<file path="src/rtl/matrix_encoder_sched.sv">
// matrix_encoder_sched
// Sequences NUM_STAGES stage engines for NUM_ROUNDS rounds over a pair of
// ping-pong line banks. Each stage is launched with a one-cycle one-hot pulse,
// its line writes are routed to the destination bank, and after it reports
// done the banks swap and the next stage (or round) is launched.
//
// Ports
//   clk, rst            : clock, asynchronous active-low reset
//   start, abort        : run request (ignored while busy), synchronous cancel
//   busy, done, err     : run in progress, end-of-run pulse, sticky error
//   round, stage_sel    : current round / stage index
//   stage_start         : one-hot launch pulse to the selected stage
//   stage_done/cnt/we/wdata : per-stage status and write port (flat vectors)
//   rd_bank, rd_addr    : source bank select and line address
//   wr_en, wr_bank, wr_addr, wr_data : destination write port
//   result_bank         : bank holding the final state after done
module matrix_encoder_sched #(
    parameter int NUM_STAGES = 5,
    parameter int NUM_ROUNDS = 24,
    parameter int TIMEOUT    = 1023
) (
    input  logic                      clk,
    input  logic                      rst,
    input  logic                      start,
    input  logic                      abort,
    output logic                      busy,
    output logic                      done,
    output logic                      err,
    output logic [4:0]                round,
    output logic [2:0]                stage_sel,
    output logic [NUM_STAGES-1:0]     stage_start,
    input  logic [NUM_STAGES-1:0]     stage_done,
    input  logic [7*NUM_STAGES-1:0]   stage_cnt,
    input  logic [NUM_STAGES-1:0]     stage_we,
    input  logic [25*NUM_STAGES-1:0]  stage_wdata,
    output logic                      rd_bank,
    output logic [5:0]                rd_addr,
    output logic                      wr_en,
    output logic                      wr_bank,
    output logic [5:0]                wr_addr,
    output logic [24:0]               wr_data,
    output logic                      result_bank
);

    localparam int TW = $clog2(TIMEOUT + 1);

    typedef enum logic [2:0] {
        IDLE   = 3'd0,
        LAUNCH = 3'd1,
        WAIT   = 3'd2,
        SWAP   = 3'd3,
        FINISH = 3'd4
    } state_t;

    state_t                  state_r;
    logic                    busy_r;
    logic                    done_r;
    logic                    err_r;
    logic [4:0]              round_r;
    logic [2:0]              stage_sel_r;
    logic [NUM_STAGES-1:0]   stage_start_r;
    logic                    rd_bank_r;
    logic                    result_bank_r;
    logic [6:0]              wr_cnt_r;
    logic [TW-1:0]           to_cnt_r;

    logic                    hit_s;
    logic                    sel_done_s;
    logic                    sel_we_s;
    logic [6:0]              sel_cnt_s;
    logic [24:0]             sel_wdata_s;
    logic                    in_wait_s;

    // One-hot launch vector for a stage index.
    function automatic logic [NUM_STAGES-1:0] onehot(input logic [2:0] idx);
        logic [NUM_STAGES-1:0] v;
        for (int k = 0; k < NUM_STAGES; k++) begin
            v[k] = (idx == 3'(k));
        end
        return v;
    endfunction

    // Select the active stage's status and write port; other stages are masked off.
    always_comb begin
        hit_s       = 1'b0;
        sel_done_s  = 1'b0;
        sel_we_s    = 1'b0;
        sel_cnt_s   = 7'd0;
        sel_wdata_s = 25'd0;
        for (int k = 0; k < NUM_STAGES; k++) begin
            hit_s       = (stage_sel_r == 3'(k));
            sel_done_s  = sel_done_s | (stage_done[k] & hit_s);
            sel_we_s    = sel_we_s | (stage_we[k] & hit_s);
            sel_cnt_s   = sel_cnt_s | (stage_cnt[7*k +: 7] & {7{hit_s}});
            sel_wdata_s = sel_wdata_s | (stage_wdata[25*k +: 25] & {25{hit_s}});
        end
    end

    assign in_wait_s = (state_r == WAIT);

    // The stage reads the line after its current counter; the 7-bit sum wraps to 6 bits.
    assign rd_addr     = in_wait_s ? 6'(sel_cnt_s + 7'd1) : 6'd0;
    assign wr_en       = in_wait_s & sel_we_s;
    assign wr_data     = in_wait_s ? sel_wdata_s : 25'd0;
    assign wr_addr     = wr_cnt_r[5:0];
    assign wr_bank     = ~rd_bank_r;

    assign busy        = busy_r;
    assign done        = done_r;
    assign err         = err_r;
    assign round       = round_r;
    assign stage_sel   = stage_sel_r;
    assign stage_start = stage_start_r;
    assign rd_bank     = rd_bank_r;
    assign result_bank = result_bank_r;

    // Scheduler FSM: launch, wait, swap banks, advance stage/round, finish.
    always_ff @(posedge clk or negedge rst) begin
        if (!rst) begin
            state_r       <= IDLE;
            busy_r        <= 1'b0;
            done_r        <= 1'b0;
            err_r         <= 1'b0;
            round_r       <= 5'd0;
            stage_sel_r   <= 3'd0;
            stage_start_r <= {NUM_STAGES{1'b0}};
            rd_bank_r     <= 1'b0;
            result_bank_r <= 1'b0;
            wr_cnt_r      <= 7'd0;
            to_cnt_r      <= {TW{1'b0}};
        end else begin
            done_r        <= 1'b0;
            stage_start_r <= {NUM_STAGES{1'b0}};
            if ((state_r != IDLE) && abort) begin
                // Cancel wins over everything else, including stage_done.
                state_r <= IDLE;
                busy_r  <= 1'b0;
            end else begin
                case (state_r)
                    IDLE: begin
                        if (start) begin
                            round_r       <= 5'd0;
                            stage_sel_r   <= 3'd0;
                            rd_bank_r     <= 1'b0;
                            err_r         <= 1'b0;
                            stage_start_r <= onehot(3'd0);
                            busy_r        <= 1'b1;
                            state_r       <= LAUNCH;
                        end else begin
                            busy_r        <= 1'b0;
                        end
                    end
                    LAUNCH: begin
                        wr_cnt_r <= 7'd0;
                        to_cnt_r <= {TW{1'b0}};
                        state_r  <= WAIT;
                    end
                    WAIT: begin
                        if (wr_en) begin
                            wr_cnt_r <= wr_cnt_r + 7'd1;
                        end else begin
                            wr_cnt_r <= wr_cnt_r;
                        end
                        if (sel_done_s) begin
                            state_r <= SWAP;
                        end else if (to_cnt_r == TW'(TIMEOUT - 1)) begin
                            // This cycle is the TIMEOUT-th one spent waiting.
                            err_r   <= 1'b1;
                            busy_r  <= 1'b0;
                            state_r <= IDLE;
                        end else begin
                            to_cnt_r <= to_cnt_r + TW'(1);
                        end
                    end
                    SWAP: begin
                        if (wr_cnt_r != 7'd64) begin
                            err_r <= 1'b1;
                        end else begin
                            err_r <= err_r;
                        end
                        rd_bank_r <= ~rd_bank_r;
                        if (stage_sel_r < 3'(NUM_STAGES - 1)) begin
                            stage_sel_r   <= stage_sel_r + 3'd1;
                            stage_start_r <= onehot(stage_sel_r + 3'd1);
                            state_r       <= LAUNCH;
                        end else if (round_r < 5'(NUM_ROUNDS - 1)) begin
                            stage_sel_r   <= 3'd0;
                            round_r       <= round_r + 5'd1;
                            stage_start_r <= onehot(3'd0);
                            state_r       <= LAUNCH;
                        end else begin
                            // done is high for the single FINISH cycle.
                            done_r        <= 1'b1;
                            result_bank_r <= ~rd_bank_r;
                            state_r       <= FINISH;
                        end
                    end
                    FINISH: begin
                        busy_r  <= 1'b0;
                        state_r <= IDLE;
                    end
                    default: begin
                        busy_r  <= 1'b0;
                        state_r <= IDLE;
                    end
                endcase
            end
        end
    end

endmodule

</file>
<file path="config.mk">
export PLATFORM = asap7
export DESIGN_NAME = matrix_encoder_sched
export DESIGN_NICKNAME = d
export VERILOG_FILES = /design/src/rtl/matrix_encoder_sched.sv
export SDC_FILE = /design/constraint.sdc
export NUM_CORES = 1
export LEC_CHECK = 0
export BUFFER_PORTS_ARGS = -buffer_cell BUFx2_ASAP7_75t_R
export CAP_MARGIN = 20
export CORE_UTILIZATION = 30
export CORNER = WC
export CTS_CLUSTER_SIZE = 12
export DETAILED_ROUTE_END_ITERATION = 6
export PLACE_DENSITY = 0.66
export SYNTH_ARGS = -nofsm -noshare
export SYNTH_HDL_FRONTEND = slang
export SYNTH_SLANG_ARGS = --single-unit
</file>
<file path="constraint.sdc">
# times in ps, capacitances in fF
create_clock -name clk -period 575 [get_ports clk]
set_clock_uncertainty 10 [all_clocks]
set_input_delay 28.75 -clock clk [delete_from_list [all_inputs] [get_ports clk]]
set_output_delay 28.75 -clock clk [all_outputs]
set_load 3 [all_outputs]
</file>
==> results of run 1 <==
per-stage QoR:
step	power, µW	area (µm²)	utilization (%)	hold WS [ps]
after floorplan	274	58.7	-	-9.50
after global placement	313	75.2	40.6	49.2
after detailed placement	313	75.2	40.6	49.1
after CTS	363	77.8	42.0	0.496
after global routing	385	78.7	42.5	0.992
final	369	78.7	42.5	1.32
layer usage:
layer,track usage [%],vias to the layer above
M2,17.0,3038
M7,0,-
M1,-,2221
M5,3.80,0
M3,16.0,490
M4,6.25,116
M6,0,0
power by group through the flow:
stage          logic (µW)  clock network [µW]  registers [µW]
5_1_grt               281                42.1            62.6
4_1_cts               261                39.6            61.9
2_1_floorplan         216                   0            58.3
3_5_place_dp          251                   0            62.6
3_3_place_gp          250                   0            62.7
6_report              268                39.0            61.9
Yosys cell counts (2+ instances only):
cell,n,area share [%]
AND2x2,53,8.1
AO21x1,46,7.0
AO32x1,45,9.2
BUFx2,39,5.0
INVx1,39,3.0
DFFASRHQNx1,38,25
OA21x2,23,4.1
OR3x1,21,3.2
AND3x1,19,2.9
NAND2x1,15,2.3
OAI21x1,15,3.1
OA211x2,12,2.5
AO22x1,11,2.5
OAI22x1,9,2.3
AOI22x1,8,2.0
NOR2x1,7,1.1
AND4x1,6,1.1
AO222x2,6,1.8
AOI21x1,6,1.2
BUFx3,5,0.77
OR2x2,5,0.77
AO31x2,4,1.6
BUFx6f,4,1.0
INVx2,4,0.41
AND2x4,3,0.77
XNOR2x2,3,0.84
AND5x1,2,0.41
AO221x1,2,0.51
BUFx4f,2,0.41
NAND3x1,2,0.56
OA31x2,2,0.77
OR4x1,2,0.36
timing repair:
action / 4_1_cts / 5_1_grt
hold buffers: 3 / 0
cloned: 2 / 0
endpoints found under the setup margin: 30 / 32
resized for setup: 20 / 7
pin swaps: 5 / 6
setup buffers: 9 / 7
endpoints found under the hold margin: 21 / 0
layout by cell type (no fill, tap or decap), drive strengths merged:
cell       synthesis  layout
BUF               51     271
AND2              56      56
AO21              47      47
INV               44      46
AO32              45      45
DFFASRHQN         38      38
TIEHI              1      38
OA21              23      23
OR3               21      21
AND3              20      20
OAI21             15      15
NAND2             15      15
OA211             12      12
AO22              11      11
OAI22              9       9
AOI22              8       8
NOR2               7       7
AO222              6       6
AOI21              6       6
AND4               6       6
OR2                5       5
AO31               4       4
XNOR2              3       3
OR4                3       3
NAND3              3       3
OA31               2       2
AO221              2       2
AND5               2       2
AOI211             1       1
OA22               1       1
AO33               1       1
OR5                1       1
OA222              1       1
worst max path at each step:
| stage | start | end | slack [ps] | cells after the start |
|---|---|---|---|---|
| 2_1_floorplan | to_cnt_r[4] | to_cnt_r[1] | 99 | 7 |
| 3_3_place_gp | stage_sel[0] | wr_cnt_r[0] | 41 | 7 |
| 3_5_place_dp | stage_sel[0] | wr_cnt_r[0] | 37 | 7 |
| 4_1_cts | stage_sel[0] | rd_addr[4] | -16 | 8 |
| 5_1_grt | stage_sel[0] | rd_addr[4] | -26 | 9 |
| 6_report | stage_sel[0] | rd_addr[4] | -9 | 8 |
cell type report:
class                      count  area, µm²
clock inverter                 2      0.146
fill                        1027        106
multi-input combinational    336       36.7
tie                           38       1.66
clock buffer                   6      0.685
inverter                      44       2.01
sequential                    38       14.4
tap                          100       2.92
timing repair buffer         265       20.2
tightest hold or removal path, delay by kind of cell:
| kind | cells | cell delay [ps] |
|---|---|---|
| compound gates | 1 | 35 |
| simple gates | 1 | 31 |
| buf+inv | 1 | 23 |
sequential cells by signal, summed over array words and instances, names as in the netlist:
name / flops
wr_cnt_r: 7
result_bank: 1
to_cnt_r: 10
stage_sel: 3
stage_start: 5
rd_bank: 1
round: 5
done: 1
err: 1
state_r: 3
busy: 1
cell families (layout without fill, tap and decap cells):
kind of cell | Yosys count | after routing | share of synthesized area, %
other | 1 | 38 | 0.0766
and+or+nand+nor | 139 | 139 | 22.7
xor gates and xnor gates | 3 | 3 | 0.843
AOI/OAI and AO/OA | 194 | 194 | 40.0
buffers and inverters | 95 | 317 | 11.2
DFF | 38 | 38 | 25.2
==> impl_metrics.py, run 1 <==
metrics = {
    "routing": {
        "wl_m3_um": 802,
        "final_antenna_net_count": 0,
        "first_pass_iters": 4,
        "wl_per_cell_um": 2.20,
        "via_per_inst": 7.07,
        "highest_layer": "M5",
        "drc": 0,
        "wl_m4_um": 306,
        "drt-initial-drc-count": 133,
        "wl_m2_um": 582,
        "totalWireLength_um": 1830,
        "vias": 5865,
    },
    "final_layout": {
        "antenna_cells": 0,
        "final_nets": 902,
        "drive_gt1_share_pct": 55.3,
        "final_cells": 829,
        "syn_to_final_growth_pct": 37.9,
    },
    "critical_path": {
        "crit_fanout": 6,
        "cp_slowest_stage_delay_ps": 127,
        "crit_family": "compound AO/OA/AOI/OAI gates",
        "cp-end-kind": "output port",
        "r2r_start": "stage_sel[0]",
        "rr_worst_depth": 9,
        "path_buf_inv": 2,
        "arrival_ps": 545,
        "cp_slowest_cell": "DFFASRHQNx1",
        "crit_required_ps": 536,
        "crit_chain": "BUFx10, AND2x4, AO22x2, AO221x1, AO22x2, NAND3x1, AND3x1, BUFx3",
        "worst_setup_path_start_kind": "flip-flop",
        "worst-setup-path-type": "flip-flop to output port",
        "crit_top_cell": "AO22x2",
        "ff2ff_setup_slack_ps": 33,
        "r2r_end": "wr_cnt_r[1]",
    },
    "sta": {
        "tightest_slew_ps": 212,
        "fin_crit_ps": 584,
        "fin_setup_tns_ps": -17.6,
        "slew_headroom_pct": 33.8,
        "drv_slew": 0,
        "finalSetupViolations": 3,
        "fmax_mhz": 1710,
        "hold_violations": 0,
        "fin_crit_sh_pct": 102,
        "setup_slack_ps": -9.17,
        "rsz0062_at_grt": "yes",
    },
    "min_path": {
        "min-delay-start": "start",
        "whs_endpoint": "err",
        "hold_class": "input pin to flip-flop",
        "min_path_cells": 3,
    },
    "pwr": {
        "p_clk_share_pct": 10.6,
        "swShare_pct": 44.3,
        "power_density_mw_per_mm2": 4690,
        "combinationalPowerShare_pct": 72.7,
        "ir_worst_vdd_uv": 1610,
        "leakagePower_uw": 0.967,
        "p_switching_uw": 164,
        "internal_power_uw": 204,
        "p_seq_share_pct": 16.8,
    },
    "clocking": {
        "clk_pin_slew_ps": 35,
        "cts_tree": "built",
        "insertion_delay_ps": 81,
        "cts_made_buffers": 5,
        "cts_buffer_depth": 2,
        "htree_levels": 2,
        "cts_sinks": 38,
        "cts_root_buffer": "BUFx4",
    },
    "die": {
        "core_area_um2": 185,
        "ioPinCount": 231,
        "chipHeight_um": 15.8,
        "start_util_pct": 30.8,
        "num_rows": 50,
        "die_area_um2": 249,
        "chipWidth_um": 15.8,
    },
    "global_route": {
        "grt_max_degree": 37,
        "overflow": 0,
        "grt_usage_pct": 8.69,
        "grt_pass1_wl_um": 2770,
        "grt_pass1_vias": 5482,
    },
    "synthesis": {
        "synth_seq_cells": 38,
        "synth.distinct_cells": 44,
        "yosys_warnings": 1,
        "synth_cells": 470,
        "async_flop_share_pct": 100,
        "synth_area_um2": 57.1,
        "syn_area_per_cell_um2": 0.121,
        "ys_seq_area_share_pct": 25.2,
        "synth_ff_type": "DFFASRHQNx1",
    },
    "placed_design": {
        "dp_slack_ps": 37.1,
        "gp_congestion": 0.588,
        "dp_hpwl_um": 1430,
        "port_buffers": 225,
        "placed_cells": 800,
    },
    "run_status": {
        "violations": "negative setup slack",
        "run_status": "complete, but fails checks",
    },
    "job": {
        "max_cap_violations": 0,
    },
}
No activity file was read; power rests on OpenSTA's default activity.
==> run 2, diff against run 1 <==
==> constraint.sdc (replaced) <==
# times in ps, capacitances in fF
create_clock -name clk -period 590 [get_ports clk]
set_clock_uncertainty 10 [all_clocks]
set_input_delay 88.5 -clock clk [delete_from_list [all_inputs] [get_ports clk]]
set_output_delay 88.5 -clock clk [all_outputs]
set_load 3 [all_outputs]
==> run 2 against run 1 <==
The flow still finishes with violations (negative setup slack). Setup slack worse by 13 ps. Sequential power fell by 5.5%. Register-to-register slack better by 24 ps. Sequential share of layout area is essentially flat. Non-clock buffer count is 1 higher. Critical path type unchanged. Routed wire length fell by 0.60%. Via count is essentially flat. Largest cell class unchanged. Global-route usage increased by 0.067 points. Cell count up 0.12%.
==> impl_metrics.py, run 2 (synthesized netlist as in run 1, its figures left out) <==
metrics = {
    "run_status": {
        "run_status": "complete, but fails checks",
        "violations": "negative setup slack",
    },
    "job": {
        "max_cap_violations": 0,
    },
    "final_layout": {
        "antenna_cells": 0,
        "drive_gt1_share_pct": 54.5,
        "regMostFlops": "to_cnt_r",
        "layout_commonest_cell": "BUFx2",
        "largestRegisters": "to_cnt_r (10), wr_cnt_r (7)",
        "final_nets": 903,
        "syn_to_final_growth_pct": 38.0,
        "largest_register_ffs": 10,
        "layout_common_cells": "242 x BUFx2, 50 x AND2x2, 46 x AO21x1",
        "fill_cells": 1042,
    },
    "clocking": {
        "cts_sinks": 38,
        "cts_buffer_depth": 2,
        "htree_levels": 2,
        "insertion_delay_ps": 83,
        "cts_tree": "built",
        "cts_root_buffer": "BUFx4",
        "cts_hold_buf": 0,
        "clk_pin_slew_ps": 38,
        "cts_made_buffers": 5,
    },
    "sta": {
        "drv_slew": 0,
        "fin_setup_tns_ps": -118,
        "hold_violations": 0,
        "rsz0062_at_grt": "yes",
        "fin_crit_ps": 612,
        "fmax_mhz": 1630,
        "slew_headroom_pct": 36.3,
        "setup_slack_ps": -21.7,
        "fin_crit_sh_pct": 104,
        "finalSetupViolations": 11,
        "tightest_slew_ps": 204,
    },
    "die": {
        "chipHeight_um": 15.8,
        "chipWidth_um": 15.8,
        "num_rows": 50,
        "core_area_um2": 185,
        "ioPinCount": 231,
        "die_area_um2": 249,
        "start_util_pct": 30.8,
    },
    "critical_path": {
        "r2r_end": "to_cnt_r[4]",
        "ff2ff_setup_slack_ps": 57,
        "arrival_ps": 513,
        "crit_required_ps": 492,
        "rr_worst_depth": 8,
        "cp-startpoint": "stage_sel[1]",
        "critPathCapture": "rd_addr[5]",
        "worst-setup-path-type": "flip-flop to output port",
        "r2r_start": "stage_sel[0]",
        "crit_fanout": 7,
        "cp-end-kind": "output port",
        "worst_setup_path_start_kind": "flip-flop",
    },
    "routing": {
        "drt-initial-drc-count": 143,
        "via_per_inst": 7.07,
        "final_antenna_net_count": 0,
        "wl_per_cell_um": 2.19,
        "first_pass_iters": 4,
        "drc": 0,
        "vias": 5869,
        "totalWireLength_um": 1810,
    },
    "pwr": {
        "power_density_mw_per_mm2": 4550,
        "leakagePower_uw": 0.980,
        "ir_worst_vdd_uv": 1530,
    },
    "placed_design": {
        "dp_slack_ps": 21.4,
        "dp_hpwl_um": 1450,
        "gp_congestion": 0.592,
        "port_buffers": 225,
    },
    "global_route": {
        "grt_pass1_wl_um": 2790,
        "grt_usage_pct": 8.76,
        "overflow": 0,
        "grt_max_degree": 30,
        "grt_pass1_vias": 5592,
    },
    "min_path": {
        "hold_class": "input pin to async pin",
    },
}
[run 2: cell count changes in the layout (fill, tap and decap cells not counted), sizes merged]
cell	delta
INV	+1
[run 2: area by class of cell]
type / count / area, µm² / share of cell area [%]
sequential: 38 / 14.4 / 18.3
tie: 38 / 1.66 / 2.11
inverter: 44 / 2.03 / 2.57
clock buffer: 5 / 0.510 / 0.648
timing repair buffer: 266 / 20.5 / 26.1
multi-input combinational: 336 / 36.5 / 46.3
tap: 100 / 2.92 / 3.70
clock inverter: 3 / 0.248 / 0.315
[run 2: worst max-delay path, stage by stage (launching register included)]
cell and delay [ps]:
DFFASRHQNx1 98, BUFx6f 40, BUFx2 36, OR3x1 47
AO31x2 36, AOI22x1 46, BUFx3 42, AO31x2 33
OAI21x1 17, BUFx3 33
[run 2: worst min-delay path by stage]
stage | to | from | slack, ps | cells after the start
after global routing | to_cnt_r[5] | rst | 32 | 1
after detailed placement | to_cnt_r[9] | to_cnt_r[9] | 79 | 1
after global placement | round[3] | round[3] | 78 | 1
after CTS | to_cnt_r[5] | rst | 28 | 1
final | to_cnt_r[6] | rst | 29 | 1
after floorplan | busy | rst | 50 | 0
[run 2: what timing repair did]
action	CTS	global route
endpoints found under the setup margin	31	31
resized for setup	25	6
cloned	2	0
pin swaps	8	2
setup buffers	14	1
[run 2: stage by stage]
stage               utilization, %  cell area [µm²]  hold slack [ps]  total power [µW]  std cells
CTS                           42.4             78.6             28.1               359        830
detailed placement            40.9             75.7             78.6               309        806
finish                        42.5             78.8             28.5               359        830
global placement              40.9             75.7             77.8               309        806
global route                  42.5             78.8             31.6               375        830
floorplan                        -             58.7             50.3               267        507
[run 2: metal layers]
metal	routed length (µm)	global-route usage, %	part of all wire, %	vias to the layer above
M2	579	17.1	32	3038
M6	0	0	0	0
M3	823	16.6	45	495
M7	0	0	0	-
M1	-	-	-	2224
M4	296	6.04	16	112
M5	114	3.50	6.3	0
[run 2: report_power, final]
group / internal, µW / switching, µW / leakage, µW
clock: 14.0 / 21.9 / 0.0121
combinational: 133 / 130 / 0.896
sequential: 49.7 / 8.72 / 0.0712
total: 197 / 161 / 0.980
==> run 3, diff against run 2 <==
- CORE_ASPECT_RATIO: not set -> 2
- CORE_UTILIZATION: 30 -> 48
- PLACE_DENSITY: 0.66 -> 0.92
==> run 3 against run 2 <==
The run still ends with negative setup slack unresolved. Flip-flop and latch count unchanged. Global-route usage up 3.5 points. Largest cell class unchanged. Clock-buffer cell count up 3. Routed wire length down 1.7%. Power down 0.24%. Maximum frequency up 0.32%. Cell area down 0.43%. Clock power up 17%. First-iteration DRC count down 29%. Die area down 32%. Critical path depth down 1. Sequential power down 1%.
==> impl_metrics.py, run 3 (synthesized netlist as in run 1, its figures left out) <==
metrics = {
    "die": {
        "start_util_pct": 49.2,
        "ioPinCount": 231,
        "core_area_um2": 116,
        "num_rows": 56,
        "chipHeight_um": 17.4,
        "die_area_um2": 169,
        "chipWidth_um": 9.71,
    },
    "critical_path": {
        "crit_chain": "BUFx6f, AND2x4, AO22x2, AO221x1, AO22x2, NAND3x1, AND3x1, BUFx3",
        "crit_top_cell": "AO22x2",
        "crit_family": "compound AO/OA/AOI/OAI gates",
        "crit_required_ps": 492,
        "arrival_ps": 511,
        "cp_slowest_cell": "DFFASRHQNx1",
        "ff2ff_setup_slack_ps": 54,
        "r2r_end": "to_cnt_r[8]",
        "worst-setup-path-type": "flip-flop to output port",
        "worst_setup_path_start_kind": "flip-flop",
        "cp-end-kind": "output port",
        "cp-startpoint": "stage_sel[1]",
        "crit_fanout": 7,
        "rr_worst_depth": 8,
        "path_buf_inv": 2,
        "r2r_start": "stage_sel[0]",
        "cp_slowest_stage_delay_ps": 97,
    },
    "global_route": {
        "grt_usage_pct": 12.2,
        "m2_usage_pct": 20.2,
        "m3_usage_pct": 27.6,
        "grt_pass1_vias": 5851,
        "grt_pass1_wl_um": 2720,
        "top_usage_layer": "M3",
        "grt_max_degree": 52,
        "overflow": 0,
        "grtUsagem4_pct": 5.84,
    },
    "sta": {
        "rsz0062_at_grt": "yes",
        "tightest_slew_ps": 171,
        "fin_crit_sh_pct": 103,
        "hold_violations": 0,
        "finalSetupViolations": 9,
        "slew_headroom_pct": 46.5,
        "setup_slack_ps": -19.7,
        "fin_crit_ps": 610,
        "drv_slew": 0,
        "fmax_mhz": 1640,
    },
    "final_layout": {
        "final_nets": 893,
        "largest_register_ffs": 10,
        "syn_to_final_growth_pct": 37.4,
        "layout_commonest_cell": "BUFx2",
        "utilization_pct": 67.6,
        "fill_cells": 564,
        "regMostFlops": "to_cnt_r",
        "antenna_cells": 0,
        "largestRegisters": "to_cnt_r (10), wr_cnt_r (7)",
        "drive_gt1_share_pct": 54.4,
        "layout_common_cells": "236 x BUFx2, 53 x AND2x2, 46 x AO21x1",
        "final_cells": 832,
    },
    "clocking": {
        "cts_tree": "built",
        "htree_levels": 2,
        "clk_pin_slew_ps": 33,
        "cts_root_buffer": "BUFx4",
        "insertion_delay_ps": 80,
        "cts_sinks": 38,
        "cts_hold_buf": 0,
        "cts_buffer_depth": 2,
        "cts_made_buffers": 5,
    },
    "routing": {
        "drt-initial-drc-count": 102,
        "first_pass_iters": 4,
        "wl_per_cell_um": 2.14,
        "totalWireLength_um": 1780,
        "drc": 0,
        "final_antenna_net_count": 0,
        "vias": 5999,
        "via_per_inst": 7.21,
    },
    "placed_design": {
        "dp_slack_ps": 3.18,
        "dp_hpwl_um": 1440,
        "port_buffers": 225,
        "placed_cells": 813,
        "gp_congestion": 0.586,
    },
    "min_path": {
        "hold_class": "input pin to async pin",
    },
    "pwr": {
        "leakagePower_uw": 0.960,
        "power_density_mw_per_mm2": 4560,
        "ir_worst_vdd_uv": 1590,
    },
    "run_status": {
        "violations": "negative setup slack",
        "run_status": "complete, but fails checks",
    },
    "job": {
        "max_cap_violations": 0,
    },
}
-- run 3: changes by cell type in the layout (fill, tap and decap cells not counted), moves of 2 or more --
cell	before	now
BUFx2	242	236
NAND2x2	0	2
NAND2x1	15	13
AND2x2	50	53
BUFx6f	10	7
AND2x4	6	3
INVx3	4	2
-- run 3: per-layer routing --
layer	part of all wire, %	vias up	wire length (µm)
M7	0	-	0
M6	0	0	0
M5	8.6	2	153
M4	14	165	243
M3	53	558	939
M2	25	3070	446
M1	-	2204	-
-- run 3: how the worst max path moves through the flow --
stage,endpoint,slack [ps],cells after the start
after CTS,rd_addr[4],-12,8
after global placement,wr_cnt_r[0],12,7
final,rd_addr[4],-20,8
after detailed placement,wr_cnt_r[0],3,7
after global routing,rd_addr[4],-30,8
after floorplan,rd_addr[4],78,7
-- run 3: timing repair --
item / 4_1_cts / 5_1_grt
setup endpoints to repair: 31 / 31
pin swaps: 7 / 4
resized for setup: 13 / 16
gates cloned: 0 / 1
setup buffers: 7 / 4
-- run 3: stage by stage --
step	TNS (ps)	power, µW	area [µm²]	hold slack (ps)
after floorplan	0	267	58.7	50.3
after global placement	0	301	75.6	78.7
after detailed placement	0	306	75.6	81.4
after CTS	-34.8	352	77.6	21.4
after global routing	-216	370	78.4	21.9
final	-73.2	358	78.4	20.0
-- run 3: power by group --
group	internal [µW]	total, µW	switching [µW]
Sequential	49.9	57.8	7.91
Combinational	125	258	132
Clock	23.2	42.2	19.0
Total	198	358	159
-- run 3: layout make-up --
| type | count | area [µm²] | area share (%) |
|---|---|---|---|
| tap | 112 | 3.27 | 4.16 |
| sequential | 38 | 14.4 | 18.4 |
| inverter | 44 | 2.03 | 2.58 |
| timing repair buffer | 255 | 19.5 | 24.8 |
| tie | 38 | 1.66 | 2.12 |
| clock buffer | 8 | 0.962 | 1.23 |
| multi-input combinational | 337 | 36.6 | 46.7 |
